**config.mk**
```make
export PLATFORM = ihp-sg13g2
export DESIGN_NAME = rega_sequenciador_flat
export DESIGN_NICKNAME = d
export VERILOG_FILES = /design/src/rtl/rega_sequenciador_if.sv /design/src/rtl/rega_sequenciador.sv /design/src/flat_wrapper.sv
export SDC_FILE = /design/constraint.sdc
export NUM_CORES = 1
export LEC_CHECK = 0
export ABC_AREA = 1
export BUFFER_PORTS_ARGS = -buffer_cell sg13g2_buf_4
export CORE_AREA = 20 20 146 112
export DETAILED_ROUTE_END_ITERATION = 8
export DIE_AREA = 0 0 166 132
export GPL_TIMING_DRIVEN = 1
export PLACE_DENSITY = 0.72
export SLEW_MARGIN = 10
export SYNTH_ARGS = -nofsm -noshare
export SYNTH_HDL_FRONTEND = slang
export SYNTH_SLANG_ARGS = --single-unit
```
**constraint.sdc**
```tcl
create_clock -name clock -period 5.3 [get_ports clock]
set_clock_uncertainty 0.2 [all_clocks]
set_input_delay 1.06 -clock clock [delete_from_list [all_inputs] [get_ports clock]]
set_output_delay 1.06 -clock clock [all_outputs]
set_load 0.05 [all_outputs]
```
**src/rtl/rega_sequenciador_if.sv**
```systemverilog
// Timer-side bus of the irrigation sequencer: count tick, scan select, per-digit async set/clear, stop flag.
interface rega_sequenciador_if;
  logic       new_clock;
  logic [1:0] seletor;
  logic [3:0] preset_us, preset_ds, preset_um, preset_dm;
  logic [3:0] clear_us, clear_ds, clear_um, clear_dm;
  logic       timer_stop;

  modport master (
    output new_clock, seletor,
    output preset_us, preset_ds, preset_um, preset_dm,
    output clear_us, clear_ds, clear_um, clear_dm,
    input  timer_stop
  );

  modport slave (
    input  new_clock, seletor,
    input  preset_us, preset_ds, preset_um, preset_dm,
    input  clear_us, clear_ds, clear_um, clear_dm,
    output timer_stop
  );
endinterface

```
**src/rtl/rega_sequenciador.sv**
```systemverilog
// Irrigation sequencer: loads the MM:SS timer, gates its 1 s tick, drives the valve, enforces cooldown.
// Optional REGA_CICLOS_EN adds a saturating count (ciclos) of runs that ended on timer_stop.
module rega_sequenciador #(
  parameter int          CLK_HZ        = 50_000_000,
  parameter int          SCAN_DIV      = 50_000,
  parameter logic [15:0] GOTA_MMSS     = 16'h0130,
  parameter logic [15:0] ASPERSOR_MMSS = 16'h0500,
  parameter int          COOLDOWN_S    = 10
) (
  input  logic                clock,
  input  logic                reset_n,
  input  logic                umidade_baixa,
  input  logic                modo,
  input  logic                manual_stop,
  rega_sequenciador_if.master tmr,
  output logic                valvula,
  output logic                ocupado,
  output logic                fim
`ifdef REGA_CICLOS_EN
  ,
  output logic [7:0]          ciclos
`endif
);
  localparam int PW = (CLK_HZ > 1) ? $clog2(CLK_HZ) : 1;
  localparam int CW = $clog2(COOLDOWN_S + 1);
  localparam int SW = (SCAN_DIV > 1) ? $clog2(SCAN_DIV) : 1;
  localparam logic [PW-1:0] PRESC_MAX = PW'(CLK_HZ - 1);
  localparam logic [CW-1:0] COOL_LAST = CW'(COOLDOWN_S - 1);
  localparam logic [SW-1:0] SCAN_MAX  = SW'(SCAN_DIV - 1);

  typedef enum logic [2:0] {IDLE, CARGA, ASSENTA, REGA, PAUSA} state_t;

  state_t        state, state_nx;
  logic [PW-1:0] presc;
  logic [CW-1:0] cool;
  logic [SW-1:0] scan;
  logic [1:0]    seletor_q;
  logic          sec_tick, wrap_q, new_clock_q;
  logic          abort, done;
  logic [15:0]   preset_sel, preset_nx, clear_nx, preset_q, clear_q;

  assign sec_tick = (presc == PRESC_MAX);

  always_ff @(posedge clock or negedge reset_n) begin
    if (!reset_n) state <= IDLE;
    else          state <= state_nx;
  end

  always_comb begin
    state_nx   = state;
    abort      = 1'b0;
    done       = 1'b0;
    preset_nx  = 16'hFFFF;
    clear_nx   = 16'hFFFF;
    preset_sel = modo ? ASPERSOR_MMSS : GOTA_MMSS;
    case (state)
      IDLE:    if (!manual_stop && umidade_baixa) state_nx = CARGA;
      CARGA:   state_nx = ASSENTA;
      ASSENTA: state_nx = REGA;
      REGA: begin
        if (manual_stop) begin
          abort    = 1'b1;
          state_nx = PAUSA;
        end else if (tmr.timer_stop) begin
          done     = 1'b1;
          state_nx = PAUSA;
        end
      end
      PAUSA:   if (sec_tick && cool == COOL_LAST) state_nx = IDLE;
      default: state_nx = IDLE;
    endcase
    // The mode is captured here: the CARGA load pattern is registered on the IDLE->CARGA edge.
    if (state == IDLE && state_nx == CARGA) begin
      preset_nx = ~preset_sel;
      clear_nx  = preset_sel;
    end
    if (abort) clear_nx = 16'h0000;
  end

  always_ff @(posedge clock or negedge reset_n) begin
    if (!reset_n) begin
      presc       <= '0;
      cool        <= '0;
      wrap_q      <= 1'b0;
      new_clock_q <= 1'b0;
      preset_q    <= 16'hFFFF;
      clear_q     <= 16'hFFFF;
      valvula     <= 1'b0;
      ocupado     <= 1'b0;
      fim         <= 1'b0;
    end else begin
      // Every state change restarts the second prescaler, so REGA and PAUSA both start at 0.
      if (state_nx != state)                   presc <= '0;
      else if (state == REGA || state == PAUSA) presc <= sec_tick ? '0 : presc + 1'b1;
      if (state != PAUSA)  cool <= '0;
      else if (sec_tick)   cool <= cool + 1'b1;
      wrap_q      <= (state == REGA) && sec_tick && (state_nx == REGA);
      new_clock_q <= wrap_q && (state == REGA) && (state_nx == REGA);
      preset_q    <= preset_nx;
      clear_q     <= clear_nx;
      valvula     <= (state_nx == REGA);
      ocupado     <= (state_nx != IDLE);
      fim         <= done;
    end
  end

  always_ff @(posedge clock or negedge reset_n) begin
    if (!reset_n) begin
      scan      <= '0;
      seletor_q <= 2'd0;
    end else if (scan == SCAN_MAX) begin
      scan      <= '0;
      seletor_q <= seletor_q + 2'd1;
    end else begin
      scan      <= scan + 1'b1;
    end
  end

`ifdef REGA_CICLOS_EN
  always_ff @(posedge clock or negedge reset_n) begin
    if (!reset_n)                     ciclos <= 8'd0;
    else if (done && ciclos != 8'hFF) ciclos <= ciclos + 8'd1;
  end
`endif

  assign tmr.new_clock = new_clock_q;
  assign tmr.seletor   = seletor_q;
  assign tmr.preset_dm = preset_q[15:12];
  assign tmr.preset_um = preset_q[11:8];
  assign tmr.preset_ds = preset_q[7:4];
  assign tmr.preset_us = preset_q[3:0];
  assign tmr.clear_dm  = clear_q[15:12];
  assign tmr.clear_um  = clear_q[11:8];
  assign tmr.clear_ds  = clear_q[7:4];
  assign tmr.clear_us  = clear_q[3:0];
endmodule

```
**src/flat_wrapper.sv**
```systemverilog
// flat-port wrapper written by rule: the top's interface ports become plain ports
module rega_sequenciador_flat 
#(
  parameter int          CLK_HZ        = 50_000_000,
  parameter int          SCAN_DIV      = 50_000,
  parameter logic [15:0] GOTA_MMSS     = 16'h0130,
  parameter logic [15:0] ASPERSOR_MMSS = 16'h0500,
  parameter int          COOLDOWN_S    = 10
)
  (clock, reset_n, umidade_baixa, modo, manual_stop, valvula, ocupado, fim, tmr_new_clock, tmr_seletor, tmr_preset_us, tmr_preset_ds, tmr_preset_um, tmr_preset_dm, tmr_clear_us, tmr_clear_ds, tmr_clear_um, tmr_clear_dm, tmr_timer_stop);
  rega_sequenciador_if tmr_i ();
  input  logic clock;
  input  logic reset_n;
  input  logic umidade_baixa;
  input  logic modo;
  input  logic manual_stop;
  output logic valvula;
  output logic ocupado;
  output logic fim;
  output wire logic [$bits(tmr_i.new_clock)-1:0] tmr_new_clock;
  output wire logic [$bits(tmr_i.seletor)-1:0] tmr_seletor;
  output wire logic [$bits(tmr_i.preset_us)-1:0] tmr_preset_us;
  output wire logic [$bits(tmr_i.preset_ds)-1:0] tmr_preset_ds;
  output wire logic [$bits(tmr_i.preset_um)-1:0] tmr_preset_um;
  output wire logic [$bits(tmr_i.preset_dm)-1:0] tmr_preset_dm;
  output wire logic [$bits(tmr_i.clear_us)-1:0] tmr_clear_us;
  output wire logic [$bits(tmr_i.clear_ds)-1:0] tmr_clear_ds;
  output wire logic [$bits(tmr_i.clear_um)-1:0] tmr_clear_um;
  output wire logic [$bits(tmr_i.clear_dm)-1:0] tmr_clear_dm;
  input wire logic [$bits(tmr_i.timer_stop)-1:0] tmr_timer_stop;
  assign tmr_new_clock = tmr_i.new_clock;
  assign tmr_seletor = tmr_i.seletor;
  assign tmr_preset_us = tmr_i.preset_us;
  assign tmr_preset_ds = tmr_i.preset_ds;
  assign tmr_preset_um = tmr_i.preset_um;
  assign tmr_preset_dm = tmr_i.preset_dm;
  assign tmr_clear_us = tmr_i.clear_us;
  assign tmr_clear_ds = tmr_i.clear_ds;
  assign tmr_clear_um = tmr_i.clear_um;
  assign tmr_clear_dm = tmr_i.clear_dm;
  assign tmr_i.timer_stop = tmr_timer_stop;
  rega_sequenciador #(.CLK_HZ(CLK_HZ), .SCAN_DIV(SCAN_DIV), .GOTA_MMSS(GOTA_MMSS), .ASPERSOR_MMSS(ASPERSOR_MMSS), .COOLDOWN_S(COOLDOWN_S)) u_core (.clock(clock), .reset_n(reset_n), .umidade_baixa(umidade_baixa), .modo(modo), .manual_stop(manual_stop), .tmr(tmr_i), .valvula(valvula), .ocupado(ocupado), .fim(fim));
endmodule
```
**ihp-sg13g2_excerpts/config.mk**
```make
# Some lines of ihp-sg13g2/config.mk
# A value set with ?= is a default, which the design's own settings replace.
export DONT_USE_CELLS += \
sg13g2_lgcp_1 \
sg13g2_sighold \
sg13g2_slgcp_1 \
sg13g2_dfrbp_2
export MIN_ROUTING_LAYER    ?= Metal2
export MAX_ROUTING_LAYER    ?= Metal5
```
**ihp-sg13g2_excerpts/tech.lef**
```lef
# Some lines of ihp-sg13g2/lef/sg13g2_tech.lef
LAYER Metal1
  TYPE ROUTING ;
  DIRECTION HORIZONTAL ;
  PITCH 0.42 ;
  WIDTH 0.16 ;
END Metal1
LAYER Metal2
  TYPE ROUTING ;
  DIRECTION VERTICAL ;
  PITCH 0.48 ;
  WIDTH 0.20 ;
END Metal2
LAYER Metal3
  TYPE ROUTING ;
  DIRECTION HORIZONTAL ;
  PITCH 0.42 ;
  WIDTH 0.20 ;
END Metal3
LAYER Metal4
  TYPE ROUTING ;
  DIRECTION VERTICAL ;
  PITCH 0.48 ;
  WIDTH 0.20 ;
END Metal4
LAYER Metal5
  TYPE ROUTING ;
  DIRECTION HORIZONTAL ;
  PITCH 0.42 ;
  WIDTH 0.20 ;
END Metal5
# Some lines of ihp-sg13g2/lef/sg13g2_stdcell.lef
SITE CoreSite
  CLASS CORE ;
  SIZE 0.48 BY 3.78 ;
END CoreSite
```
**ihp-sg13g2_excerpts/setRC.tcl**
```tcl
# Some lines of ihp-sg13g2/setRC.tcl
# Resistance in kohm and capacitance in pF, per um of wire. Final timing uses extracted values instead.
set_layer_rc -layer Metal2 -resistance 2.53519E-03 -capacitance 1.69121E-04
set_layer_rc -layer Metal3 -resistance 1.54329E-03 -capacitance 1.82832E-04
set_layer_rc -layer Metal4 -resistance 6.31424E-04 -capacitance 1.66454E-04
set_layer_rc -layer Metal5 -resistance 6.84051E-04 -capacitance 8.57431E-05
set_wire_rc -signal -resistance 2.07259E-03 -capacitance 1.73072E-04
set_wire_rc -clock -resistance 2.48603E-03 -capacitance 1.44812E-04
```
**ihp-sg13g2_excerpts/cells.lib**
```liberty
/* An excerpt, not the whole library; the values are those that the flow read. It holds, for a
   selection of cell families, the type with the most total area after synthesis (run 1). Some cells
   of the worst setup path after synthesis (run 1) are included. Delay tables are given for some
   arcs of that path. The other tables are samples, cut to their first index points. Other cells,
   attributes and tables are omitted. */
/* ihp-sg13g2/lib/sg13g2_stdcell_typ_1p20V_25C.lib */
library (sg13g2_stdcell_typ_1p20V_25C) {
  delay_model : table_lookup;
  capacitive_load_unit (1,pf);
  leakage_power_unit : "1pW";
  time_unit : "1ns";
  voltage_unit : "1V";
  input_threshold_pct_fall : 50;
  input_threshold_pct_rise : 50;
  nom_temperature : 25;
  nom_voltage : 1.2;
  output_threshold_pct_fall : 50;
  output_threshold_pct_rise : 50;
  slew_lower_threshold_pct_fall : 20;
  slew_lower_threshold_pct_rise : 20;
  slew_upper_threshold_pct_fall : 80;
  slew_upper_threshold_pct_rise : 80;
  operating_conditions (sg13g2_stdcell_typ_1p20V_25C) {
    process : 1;
    temperature : 25;
    voltage : 1.2;
  }
  lu_table_template (TIMING_DELAY_7x7ds1) {
    variable_1 : input_net_transition;
    variable_2 : total_output_net_capacitance;
  }
  power_lut_template (passive_POWER_7x1ds1) {
    variable_1 : input_transition_time;
  }
  cell (sg13g2_buf_1) {
    area : 7.2576;
    cell_leakage_power : 110.317;
    pin (X) {
      direction : "output";
      function : "A";
    }
    pin (A) {
      direction : "input";
      capacitance : 0.00226339;
      rise_capacitance : 0.00229273;
      fall_capacitance : 0.00223405;
    }
  }
  cell (sg13g2_dfrbpq_1) {
    area : 48.9888;
    cell_leakage_power : 510.516;
    pin (Q) {
      direction : "output";
      function : "IQ";
    }
    pin (CLK) {
      direction : "input";
      capacitance : 0.00276968;
      rise_capacitance : 0.00296935;
      fall_capacitance : 0.00253673;
      internal_power () {
        rise_power (passive_POWER_7x1ds1) {
          index_1 ("0.0186, 0.0966, 0.174");
          values ( \
            "0.0110468, 0.0106605, 0.0106869" \
          );
        }
      }
    }
    pin (D) {
      direction : "input";
      capacitance : 0.00141962;
      rise_capacitance : 0.00140953;
      fall_capacitance : 0.00142972;
    }
    pin (RESET_B) {
      direction : "input";
      capacitance : 0.00508666;
      rise_capacitance : 0.00509659;
      fall_capacitance : 0.00507838;
    }
    ff (IQ,IQN) {
      clear : "RESET_B'";
      clocked_on : "CLK";
      next_state : "D";
    }
  }
  cell (sg13g2_inv_1) {
    area : 5.4432;
    cell_leakage_power : 63.0032;
    pin (Y) {
      direction : "output";
      function : "!(A)";
    }
    pin (A) {
      direction : "input";
      capacitance : 0.00286745;
      rise_capacitance : 0.0029192;
      fall_capacitance : 0.00281571;
    }
  }
  cell (sg13g2_nand2_1) {
    area : 7.2576;
    cell_leakage_power : 81.2456;
    pin (Y) {
      direction : "output";
      function : "!(A*B)";
    }
    pin (A) {
      direction : "input";
      capacitance : 0.00288593;
      rise_capacitance : 0.00292764;
      fall_capacitance : 0.00284422;
    }
    pin (B) {
      direction : "input";
      capacitance : 0.00297812;
      rise_capacitance : 0.00309603;
      fall_capacitance : 0.0028602;
    }
  }
  cell (sg13g2_nand3_1) {
    area : 9.072;
    pin (Y) {
      direction : "output";
      function : "!(A*B*C)";
      timing () {
        related_pin : "B";
        timing_sense : negative_unate;
        timing_type : combinational;
        cell_rise (TIMING_DELAY_7x7ds1) {
          index_1 ("0.0186, 0.0966, 0.174, 0.3294, 0.6408, 1.263, 2.5074");
          index_2 ("0.001, 0.0234, 0.039, 0.0648, 0.108, 0.18, 0.3");
          values ( \
            "0.0295372, 0.0930953, 0.136422, 0.208544, 0.327595, 0.527243, 0.85908", \
            "0.057047, 0.136423, 0.18092, 0.252667, 0.372284, 0.571684, 0.903882", \
            "0.0721303, 0.171405, 0.220565, 0.294749, 0.414805, 0.614123, 0.946171", \
            "0.0919035, 0.226326, 0.287454, 0.373062, 0.500542, 0.702267, 1.03455", \
            "0.116275, 0.306293, 0.388494, 0.499949, 0.652717, 0.873069, 1.21365", \
            "0.142293, 0.409546, 0.527117, 0.676919, 0.880621, 1.15463, 1.53984", \
            "0.164137, 0.535143, 0.703779, 0.922972, 1.20536, 1.57533, 2.06682" \
          );
        }
      }
    }
    pin (A) {
      direction : "input";
      capacitance : 0.00287977;
      rise_capacitance : 0.00291574;
      fall_capacitance : 0.0028438;
    }
    pin (B) {
      direction : "input";
      capacitance : 0.00300949;
      rise_capacitance : 0.00311491;
      fall_capacitance : 0.00290407;
    }
    pin (C) {
      direction : "input";
      capacitance : 0.00297917;
      rise_capacitance : 0.00310025;
      fall_capacitance : 0.00285809;
    }
  }
  cell (sg13g2_nor2_1) {
    area : 7.2576;
    cell_leakage_power : 82.9235;
    pin (Y) {
      direction : "output";
      function : "!(A+B)";
      timing () {
        related_pin : "B";
        timing_sense : negative_unate;
        timing_type : combinational;
        cell_fall (TIMING_DELAY_7x7ds1) {
          index_1 ("0.0186, 0.0966, 0.174, 0.3294, 0.6408, 1.263, 2.5074");
          index_2 ("0.001, 0.0234, 0.039, 0.0648, 0.108, 0.18, 0.3");
          values ( \
            "0.0219387, 0.0737406, 0.108211, 0.165142, 0.260506, 0.419373, 0.68405", \
            "0.0431965, 0.119781, 0.157191, 0.215366, 0.310773, 0.469518, 0.734276", \
            "0.0545436, 0.154157, 0.198188, 0.261703, 0.359724, 0.518755, 0.783124", \
            "0.0688692, 0.205559, 0.262306, 0.339533, 0.449556, 0.615191, 0.880689", \
            "0.0873237, 0.280785, 0.358076, 0.459941, 0.597672, 0.790102, 1.0737", \
            "0.10902, 0.384406, 0.495475, 0.63532, 0.822689, 1.06863, 1.40788", \
            "0.131103, 0.515321, 0.67762, 0.882984, 1.14255, 1.48329, 1.92656" \
          );
        }
      }
    }
    pin (A) {
      direction : "input";
      capacitance : 0.00304068;
      rise_capacitance : 0.00301218;
      fall_capacitance : 0.00306918;
    }
    pin (B) {
      direction : "input";
      capacitance : 0.00291906;
      rise_capacitance : 0.00299277;
      fall_capacitance : 0.00284534;
    }
  }
}
```
# Cells and area after synthesis (run 1), for the excerpt's cell types
[synth_cells_by_type]
columns = ["lib_cell", "count", "area_um2"]
rows = [
  ["dfrbpq_1", 63, 3086.3],
  ["nor2_1", 53, 384.7],
  ["inv_1", 55, 299.4],
  ["nand2_1", 35, 254.0],
  ["buf_1", 25, 181.4],
  ["nand3_1", 15, 136.1],
  ["other types (21)", 107, 1099.5],
  ["total", 353, 5441.3],
]

# Cell delays on the worst setup path before layout (run 1)
# OpenSTA, ideal clock, no wires.
[synth_path_start]
kind = "input to register"
input_arrival_ns = 1.0600
[synth_arcs]
columns = ["lib_cell", "pins", "edge_in_out", "input_transition_ns", "load_cap_pF", "arc_delay_ns", "t_out_ns"]
rows = [
  ["inv_1", "A to Y", "fall to rise", 0.0000, 0.0123, 0.0457, 1.1057],
  ["a21oi_1", "A2 to Y", "rise to fall", 0.0541, 0.0028, 0.0648, 1.1705],
  ["nor3_1", "C to Y", "fall to rise", 0.0412, 0.0096, 0.1398, 1.3104],
  ["nor2_1", "B to Y", "rise to fall", 0.1593, 0.0085, 0.0844, 1.3948],
  ["nand2_1", "A to Y", "fall to rise", 0.0595, 0.0029, 0.0402, 1.4350],
  ["nand2_1", "A to Y", "rise to fall", 0.0307, 0.0084, 0.0656, 1.5006],
  ["nand3_1", "B to Y", "fall to rise", 0.0620, 0.0085, 0.0690, 1.5696],
  ["nand4_1", "A to Y", "rise to fall", 0.0622, 0.0188, 0.2171, 1.7867],
  ["nor2_2", "B to Y", "fall to rise", 0.2378, 0.0146, 0.1356, 1.9223],
  ["and2_1", "A to X", "rise to rise", 0.1141, 0.0060, 0.1188, 2.0411],
  ["nor2_1", "B to Y", "rise to fall", 0.0407, 0.0028, 0.0328, 2.0739],
  ["nor2_1", "B to Y", "fall to rise", 0.0234, 0.0014, 0.0393, 2.1132],
]
[synth_capture]
arrival_time_ns = 2.1132
t_required_ns = 4.9803
path_slack_ns = 2.8671

==> results of run 1 <==
## metal layers
metal	wire, µm	GRT usage [%]
Metal2	4187	12.41
Metal3	4282	9.944
Metal5	0	0
Metal4	86	0
## layout make-up
class	count	area [µm²]	area share [%]
clock inverters	1	5.443	0.08688
multi-input cells	207	1851	29.54
tie cells	12	87.09	1.390
repair buffers	43	537.1	8.572
flip-flops and latches	63	3086	49.26
inverters	56	306.6	4.894
clock buffers	17	391.9	6.255
## through the flow
| step | total power [W] | cells | utilization, % | worst slack [ps] | cell area (µm²) |
|---|---|---|---|---|---|
| 2_1_floorplan | 0.0007397 | 364 | - | 2867 | 5521 |
| 3_3_place_gp | 0.0007560 | 381 | 53.67 | 2397 | 5868 |
| 3_5_place_dp | 0.0007560 | 381 | 53.67 | 2233 | 5868 |
| 4_1_cts | 0.001115 | 399 | 57.30 | 2580 | 6265 |
| 5_1_grt | 0.001142 | 399 | 57.30 | 2333 | 6265 |
| 6_report | 0.001106 | 399 | 57.30 | 2551 | 6265 |
## how the worst min path moves through the flow
stage / from / end / slack (ps) / cells after the start
floorplan: u_core.wrap_q$_DFF_PN0_ / u_core.tmr.new_clock$_DFF_PN0_ / 50 / 1
global placement: u_core.scan[3]$_DFF_PN0_ / u_core.scan[3]$_DFF_PN0_ / 70 / 1
detailed placement: u_core.wrap_q$_DFF_PN0_ / u_core.tmr.new_clock$_DFF_PN0_ / 50 / 1
CTS: u_core.wrap_q$_DFF_PN0_ / u_core.tmr.new_clock$_DFF_PN0_ / 60 / 1
global route: u_core.wrap_q$_DFF_PN0_ / u_core.tmr.new_clock$_DFF_PN0_ / 70 / 1
finish: u_core.wrap_q$_DFF_PN0_ / u_core.tmr.new_clock$_DFF_PN0_ / 60 / 1
## where the power goes
part	total, W	internal (W)	switching, W
Combinational	0.0000608	0.0000247	0.0000360
Sequential	0.000690	0.000677	0.0000125
Clock	0.000355	0.000228	0.000127
## registers in the layout (all words and copies together) (netlist names), 2 cells and up
register	count
u_core.presc	26
u_core.scan	16
u_core.clear_q	4
u_core.cool	4
u_core.preset_q	3
u_core.state	3
u_core.tmr.seletor	2
## layout by cell type, fill, tap and decap left out
master    instances
nor3_2            2
nand2_2           4
nand4_1           8
nand2b_1          5
nor3_1           29
nor2b_2           2
buf_1            12
dfrbpq_1         63
nand3_1          15
nor4_1            4
o21ai_1           5
xnor2_1           7
a221oi_1          1
inv_2             1
inv_1            56
nand2_1          35
buf_8            16
and2_1            3
buf_4            32
nor2_2            3
a21oi_1          14
nor2_1           53
a22oi_1           2
xor2_1            4
tiehi            12
and3_1            1
nor2b_1           9
a21o_1            1
## logic make-up (layout without fill, tap and decap cells)
group | Yosys count | count (layout) | synth area share, %
simple gates | 173 | 173 | 27.01
buf+inv | 82 | 117 | 9.137
flops | 63 | 63 | 56.72
compound gates | 23 | 23 | 4.067
xor+xnor | 11 | 11 | 2.934
other cells | 1 | 12 | 0.1334
## critical path, stage by stage
cell	delay [ps]
buf_4	60
inv_1	70
a21oi_1	90
nor3_1	190
nor2_1	110
nand2_1	50
nand2_1	70
nand3_1	130
buf_1	170
inv_1	140
nor2_1	280
inv_1	150
a21oi_1	130
nor2_1	60
==> reports/qor.csv, run 1 <==
stage;metric;value;unit
worst_setup_path;r2r-start;u_core.presc[10]$_DFFE_PN0P_;
timing;fmax;363.8;MHz
routing;routedWlPerCell;21.44;µm
synth;synth_warnings;1;
cts;cts_tree;built;
synth;synth_cells;353;
placed_design;io_buffers;31;
timing;grt_setup_unrepaired;false;
worst_setup_path;setup.worst_path.start;manual_stop;
global_route;grt_antenna_before_repair;0;
die;taps;0;
synth;synth_seq_cells;63;
final_layout;num-fill-cells;591;
final_layout;final_net_count;406;
status;violations;fanout limit;
final_layout;drive_gt1_share;15.04;%
timing;tns;0;ps
cts;postCtsSetupRepairBufs;0;
timing;worstMarginPinSlew;303.9;ps
die;ios;44;
global_route;overflow;0;
timing;finalSetupViolCount;0;
timing;maxSlewHeadroom;87.88;%
cts;cts_sinks;63;
die;rows;23;
worst_setup_path;critical_path_arrival;2760;ps
routing;drtIter0Drc;113;
cts;clkLatencyLatePin;330;ps
cts;clk_path_buf_depth;2;
power_and_ir_drop;powerDensity;176.5;nW/µm²
final_layout;area_growth;15.14;%
routing;drt-total-wl;8.556;mm
die;fp.dieW;166;µm
worst_setup_path;cp-start-kind;input pin;
timing;final-hold-violation-count;0;
cts;postCtsHoldBufs;0;
global_route;grt_pass1_wl;13.59;mm
power_and_ir_drop;p_leak;326.1;nW
timing;fin_crit;2749;ps
routing;drcViolationCount;0;
cts;root_buffer;buf_4;
synth;syn_area;5441;µm²
placed_design;hpwl;6.733;mm
synth;ys_dominant_reg_cell;dfrbpq_1;
die;die-area;21910;µm²
synth;yosysUniqueCellTypes;27;
cts;ctsHtreeMaxLevel;4;
die;die_y;132;µm
synth;synth_common_cells;dfrbpq_1, inv_1, nor2_1;
synth;yosys-top-cells-area;dfrbpq_1, nor2_1, inv_1;
worst_setup_path;crit_path_end_kind;flip-flop;
global_route;grt_start_max_net_pins;17;
cts;ctsResizeCount;0;
synth;yosysSeqAreaShare;56.72;%
worst_setup_path;r2r_slack;3020;ps
synth;netlist.area_leader.share;56.72;%
timing;finalCritPeriodShare;51.86;%
synth;synth_most_common_cell;dfrbpq_1;
routing;vias_per_cell;5.602;
global_route;track_usage;5.522;%
routing;via_count;2235;
worst_setup_path;required;5320;ps
status;outcome;finished, violations left;
die;initial_core_util;49.77;%
global_route;grt_pass1_vias;2275;
timing;report.final.slew_viol_count;0;
power_and_ir_drop;ir_drop;2346;µV
final_layout;diodes;0;
die;core-area;10930;µm²
synth;postSynthAreaPerCell;15.41;µm²
synth;yosys.area.top_type;dfrbpq_1;
worst_setup_path;critPathCapture;u_core.presc[25]$_DFFE_PN0P_;
routing;dr.pass1.iters;4;
cts;cts_made_buffers;17;
timing;fin_hold_ws;59.57;ps
placed_design;finalWeightedCongestion;0.5682;
min_path;worstHoldPathType;reg -> reg;
worst_setup_path;rr_worst_depth;15;
worst_setup_path;worstReg2RegEnd;u_core.presc[25]$_DFFE_PN0P_;
worst_setup_path;cp_max_fo;8;
routing;ant_nets;0;
run;drv_cap;0;
cts;clk_pin_slew_worst_paths;30;ps
timing;fanout_violations;1;
worst_setup_path;worstSetupPathType;in -> reg;
No activity file was read; power rests on OpenSTA's default activity.
==> run 2, diff against run 1 <==
- clock period: 5.3 -> 2.7 ns (I/O delays scaled with it)
==> reports/qor.csv, run 2 (synthesis gave the netlist of run 1 again) <==
stage;metric;value;unit
global_route;grt_start_max_net_pins;17;
timing;tns;0;ps
placed_design;hpwl;6.592;mm
cts;root_buffer;buf_4;
worst_setup_path;required;2710;ps
global_route;grt_pass1_wl;13.81;mm
cts;ctsHtreeMaxLevel;4;
min_path;worstHoldPathType;reg -> reg;
routing;vias_per_cell;5.657;
timing;finalSetupViolCount;0;
cts;postCtsHoldBufs;0;
final_layout;final_common_cell;dfrbpq_1;
worst_setup_path;r2r-start;u_core.presc[0]$_DFFE_PN0P_;
routing;routedWlPerCell;20.87;µm
worst_setup_path;r2r_slack;620;ps
placed_design;io_buffers;31;
routing;drt-total-wl;8.326;mm
timing;fmax;481.6;MHz
worst_setup_path;cp_max_fo;4;
timing;grt_setup_unrepaired;false;
global_route;grt_pass1_vias;2375;
routing;top_layer;Metal4;
die;core-area;10930;µm²
worst_setup_path;worstSetupPathType;reg -> reg;
cts;ctsResizeCount;0;
worst_setup_path;critical_path_arrival;2090;ps
routing;dr.pass1.iters;4;
die;taps;0;
placed_design;place_area;5868;µm²
final_layout;drive_gt1_share;15.04;%
timing;report.final.slew_viol_count;0;
routing;ant_nets;0;
status;outcome;finished, violations left;
run;drv_cap;0;
timing;fin_crit;2076;ps
placed_design;finalWeightedCongestion;0.5667;
timing;maxSlewHeadroom;88.02;%
final_layout;diodes;0;
min_path;min_to;u_core.tmr.new_clock$_DFF_PN0_;
cts;clk_path_buf_depth;2;
placed_design;preCtsSetupSlack;360.7;ps
final_layout;largest_register;u_core.presc;
die;ios;44;
final_layout;final_net_count;406;
final_layout;final_cell_mix;dfrbpq_1, inv_1, nor2_1;
power_and_ir_drop;p_leak;325.3;nW
cts;cts_made_buffers;17;
final_layout;reg_top3;u_core.presc (26), u_core.scan (16);
status;violations;fanout limit;
timing;fanout_violations;1;
worst_setup_path;cp-start-kind;flip-flop;
die;initial_core_util;49.77;%
power_and_ir_drop;ir_drop;5563;µV
cts;clkLatencyLatePin;330;ps
timing;final-hold-violation-count;0;
cts;cts_sinks;63;
global_route;track_usage;5.526;%
routing;wirelength_metal2;3.827;mm
power_and_ir_drop;powerDensity;346.5;nW/µm²
timing;worstMarginPinSlew;300.4;ps
global_route;grt_antenna_before_repair;0;
final_layout;finish.instance_area;6265;µm²
min_path;hold_depth;1;
cts;cts_tree;built;
die;fp.dieW;166;µm
timing;finalCritPeriodShare;76.90;%
routing;route.metal3.wl;4.386;mm
routing;drcViolationCount;0;
final_layout;largest_reg_flops;26;
final_layout;area_growth;15.14;%
die;die_y;132;µm
routing;via_count;2257;
worst_setup_path;crit_path_end_kind;flip-flop;
global_route;overflow;0;
routing;wl_metal4;112;µm
timing;fin_ws;623.6;ps
worst_setup_path;worstReg2RegEnd;u_core.presc[16]$_DFFE_PN0P_;
routing;drtIter0Drc;100;
cts;clk_pin_slew_worst_paths;30;ps
die;die-area;21910;µm²
die;rows;23;
worst_setup_path;rr_worst_depth;13;
min_path;min_from;u_core.wrap_q$_DFF_PN0_;
cts;postCtsSetupRepairBufs;0;
-- run 2: cell counts in the layout (fill, tap and decap cells not counted) --
No cell type changed its count.
-- run 2: worst max path at each step --
stage	from	to	cells past startpoint
CTS	u_core.presc[10]$_DFFE_PN0P_	u_core.presc[25]$_DFFE_PN0P_	14
floorplan	manual_stop	u_core.presc[22]$_DFFE_PN0P_	12
global placement	manual_stop	u_core.presc[25]$_DFFE_PN0P_	12
global route	u_core.presc[10]$_DFFE_PN0P_	u_core.presc[25]$_DFFE_PN0P_	14
detailed placement	manual_stop	u_core.presc[25]$_DFFE_PN0P_	12
finish	u_core.presc[0]$_DFFE_PN0P_	u_core.presc[16]$_DFFE_PN0P_	13
-- run 2: per-layer routing --
| metal | vias to the layer above | GRT usage [%] |
|---|---|---|
| Metal1 | 1226 | - |
| Metal2 | 1001 | 11.64 |
| Metal3 | 30 | 10.54 |
| Metal4 | 0 | 0 |
| Metal5 | - | 0 |
-- run 2: cell type report --
class                   count  area, µm²
clock buffers              17      391.9
multi-input cells         207       1851
inverters                  56      306.6
clock inverters             1      5.443
repair buffers             43      537.1
flip-flops and latches     63       3086
fillers                   594       4668
tie cells                  12      87.09
-- run 2: stage by stage --
step	power [W]	hold slack, ps	utilization (%)	std cells
floorplan	0.001452	46.24	-	364
global placement	0.001484	66.16	53.67	381
detailed placement	0.001486	55.42	53.67	381
CTS	0.002186	64.00	57.30	399
global route	0.002239	74.45	57.30	399
finish	0.002171	61.32	57.30	399
-- run 2: worst max-delay path: stages (launching register included) --
cell      delay, ps
dfrbpq_1        210
nand2_2          70
nor2_2           80
nand3_1         110
nor2b_2         120
inv_1            70
nor3_1          230
nand2_1         100
nor3_1          220
nand2_1         150
nor2_1          120
inv_1            60
o21ai_1          90
and3_1          120
-- run 2: report_power, final --
part           internal, W  total, W  switching [W]
Clock             0.000446  0.000694       0.000248
Sequential         0.00133   0.00135      0.0000235
Combinational    0.0000486  0.000124      0.0000749
Total              0.00182   0.00217       0.000346
==> run 3, diff against run 2 <==
- ABC_AREA: 1 -> 0
- CORE_AREA: 20 20 146 112 -> 20 20 150 114
- DIE_AREA: 0 0 166 132 -> 0 0 170 134
- PLACE_DENSITY: 0.72 -> 0.74
- clock period: 2.7 -> 1.9 ns (I/O delays scaled with it)
==> reports/qor.csv, run 3 <==
stage;metric;value;unit
worst_setup_path;critical_path_arrival;1800;ps
synth;synth_seq_cells;63;
power_and_ir_drop;combPwrFrac;21.3;%
timing;maxSlewHeadroom;86.38;%
final_layout;largest_reg_flops;26;
power_and_ir_drop;clkPwrFrac;26.4;%
power_and_ir_drop;p_total;0.003723;W
synth;synth_simple_gate_area_share;24.33;%
synth;postSynthAreaPerCell;17.28;µm²
worst_setup_path;cp_max_fo;5;
global_route;grt_start_max_net_pins;17;
routing;drtIter0Drc;104;
global_route;track_usage;5.599;%
die;core-area;11760;µm²
synth;syn_area;5735;µm²
min_path;hold_depth;2;
routing;drcViolationCount;0;
routing;via_count;2245;
min_path;min_from;u_core.wrap_q$_DFF_PN0_;
final_layout;reg_top3;u_core.presc (26), u_core.scan (16);
synth;yosysSeqAreaShare;53.81;%
final_layout;drive_gt1_share;16.84;%
worst_setup_path;r2r-start;u_core.presc[3]$_DFFE_PN0P_;
power_and_ir_drop;powerDensity;566.6;nW/µm²
timing;fanout_violations;1;
die;initial_core_util;48.78;%
run;drv_cap;0;
worst_setup_path;crit_path_end_kind;flip-flop;
cts;cts_made_buffers;17;
final_layout;area_growth;14.58;%
final_layout;final_common_cell;dfrbpq_1;
die;fp.dieW;170;µm
placed_design;dpl.cell_count;359;
power_and_ir_drop;ir_drop;12040;µV
min_path;worstHoldPathType;reg -> reg;
timing;fin_ws;109.6;ps
die;rows;24;
power_and_ir_drop;power.switching;0.0009263;W
worst_setup_path;rr_worst_depth;6;
synth;synth_cells;332;
synth;yosysUniqueCellTypes;32;
timing;finalSetupViolCount;0;
synth;synth_most_common_cell;dfrbpq_1;
synth;synth.mux.area_fraction;0.3164;%
global_route;grt_pass1_vias;2406;
synth;yosys-top-cells-area;dfrbpq_1, xnor2_1, xor2_1;
placed_design;preCtsSetupSlack;123.6;ps
worst_setup_path;setup.worst_path.start;u_core.presc[3]$_DFFE_PN0P_;
die;die-area;22780;µm²
final_layout;final_cell_mix;dfrbpq_1, nor2_1, buf_4;
status;violations;fanout limit;
status;outcome;finished, violations left;
die;ios;44;
worst_setup_path;crit_path_max_incr_delay;340;ps
synth;ys_dominant_reg_cell;dfrbpq_1;
power_and_ir_drop;switching_share;24.88;%
synth;synth_comb_area_leader;simple AND/OR/NAND/NOR gates;
routing;vias_per_cell;5.908;
synth;netlist.area_leader.share;53.81;%
timing;grt_setup_unrepaired;false;
worst_setup_path;path_cells;nand4_1 -> nor4_2 -> nand4_1 -> o21ai_1 -> buf_1 -> nor2_1;
final_layout;final_cells;380;
placed_design;finalWeightedCongestion;0.5226;
power_and_ir_drop;cell_internal_pwr;0.002797;W
worst_setup_path;cp-start-kind;flip-flop;
cts;clk_pin_slew_worst_paths;30;ps
routing;drt-total-wl;8.775;mm
die;taps;0;
routing;ant_nets;0;
cts;cts_sinks;63;
final_layout;diodes;0;
synth;synth_xor_area_share;10.38;%
final_layout;final_net_count;387;
cts;clkLatencyLatePin;330;ps
timing;tns;0;ps
cts;root_buffer;buf_4;
global_route;overflow;0;
synth;yosys.area.top_type;dfrbpq_1;
routing;dr.pass1.iters;4;
timing;finalCritPeriodShare;94.23;%
cts;cts_tree;built;
timing;report.final.slew_viol_count;0;
cts;ctsHtreeMaxLevel;4;
worst_setup_path;cp_common_cell;nand4_1;
placed_design;hpwl;6.663;mm
synth;synth_compound_area_share;3.796;%
placed_design;io_buffers;31;
global_route;grt_pass1_wl;14.39;mm
final_layout;largest_register;u_core.presc;
routing;routedWlPerCell;23.09;µm
synth;synth_warnings;1;
timing;final-hold-violation-count;0;
power_and_ir_drop;p_leak;366.0;nW
worst_setup_path;required;1910;ps
synth;synth_common_cells;dfrbpq_1, nor2_1, buf_1;
worst_setup_path;worstSetupPathType;reg -> reg;
cts;clk_path_buf_depth;2;
cts;ctsResizeCount;0;
timing;fmax;558.5;MHz
final_layout;fin_util;55.90;%
final_layout;num-fill-cells;605;
worst_setup_path;slowest_stage;o21ai_1;
global_route;grt_antenna_before_repair;0;
timing;worstMarginPinSlew;341.5;ps
power_and_ir_drop;p_seq_share;52.3;%
die;die_y;134;µm
timing;fin_crit;1790;ps
[run 3: changes by cell type after synthesis, moves of 11 or more]
cell     before  now
inv_1        55   21
nand2_1      35   18
nand4_1       8   19
nor2_1       53   33
nor3_1       29    6
xnor2_1       7   22
xor2_1        4   19
[run 3: cells by family after synthesis]
family,after synthesis
buf+inv,56
other cells,1
simple gates,147
xor+xnor,41
compound gates,23
mux,1
flops,63
[run 3: area by class of cell]
cell class	count	area, µm²	area share (%)
Multi-Input combinational cell	212	2226	33.88
Inverter	21	114.3	1.739
Tie cell	12	87.09	1.325
Clock inverter	1	5.443	0.08283
Sequential cell	63	3086	46.96
Timing Repair Buffer	54	660.4	10.05
Clock buffer	17	391.9	5.964
[run 3: worst max-delay path, delay by kind of cell (launching register included)]
family / cells / cell delay (ps)
compound gates: 1 / 340
buf+inv: 1 / 180
flops: 1 / 230
simple gates: 4 / 730
[run 3: per-stage QoR]
stage | hold slack [ps] | area (µm²)
3_5_place_dp | 49.50 | 6125
4_1_cts | 62.17 | 6572
2_1_floorplan | 40.66 | 5815
5_1_grt | 64.62 | 6572
3_3_place_gp | 43.31 | 6125
6_report | 56.93 | 6572
[run 3: repair_timing]
item,CTS,global route
setup buffers,0,0
setup endpoints to repair,0,0
hold buffers,3,0
endpoints found under the hold margin,2,0
[run 3: power by group through the flow]
stage | clock [W] | sequential [W] | combinational, W
global placement | 0 | 0.00196 | 0.000778
floorplan | 0 | 0.00199 | 0.000545
finish | 0.000985 | 0.00195 | 0.000793
detailed placement | 0 | 0.00196 | 0.000786
CTS | 0.00100 | 0.00195 | 0.000796
global route | 0.00106 | 0.00195 | 0.000846
[run 3: routing by layer]
metal / global-route usage, % / vias to the layer above / wire, µm
Metal1: - / 1217 / -
Metal2: 13.26 / 1002 / 4435
Metal3: 9.569 / 26 / 4227
Metal4: 0 / 0 / 112
Metal5: 0 / - / 0
[run 3: final timing paths]
path	endpoint	slack (ps)
setup / recovery	u_core.presc[1]$_DFFE_PN0P_	110
hold reg to reg	u_core.tmr.new_clock$_DFF_PN0_	60
setup reg to reg	u_core.presc[1]$_DFFE_PN0P_	110
hold / removal	u_core.tmr.new_clock$_DFF_PN0_	60
min in group asynchronous	u_core.presc[16]$_DFFE_PN0P_	70
max in group asynchronous	u_core.scan[7]$_DFF_PN0_	940
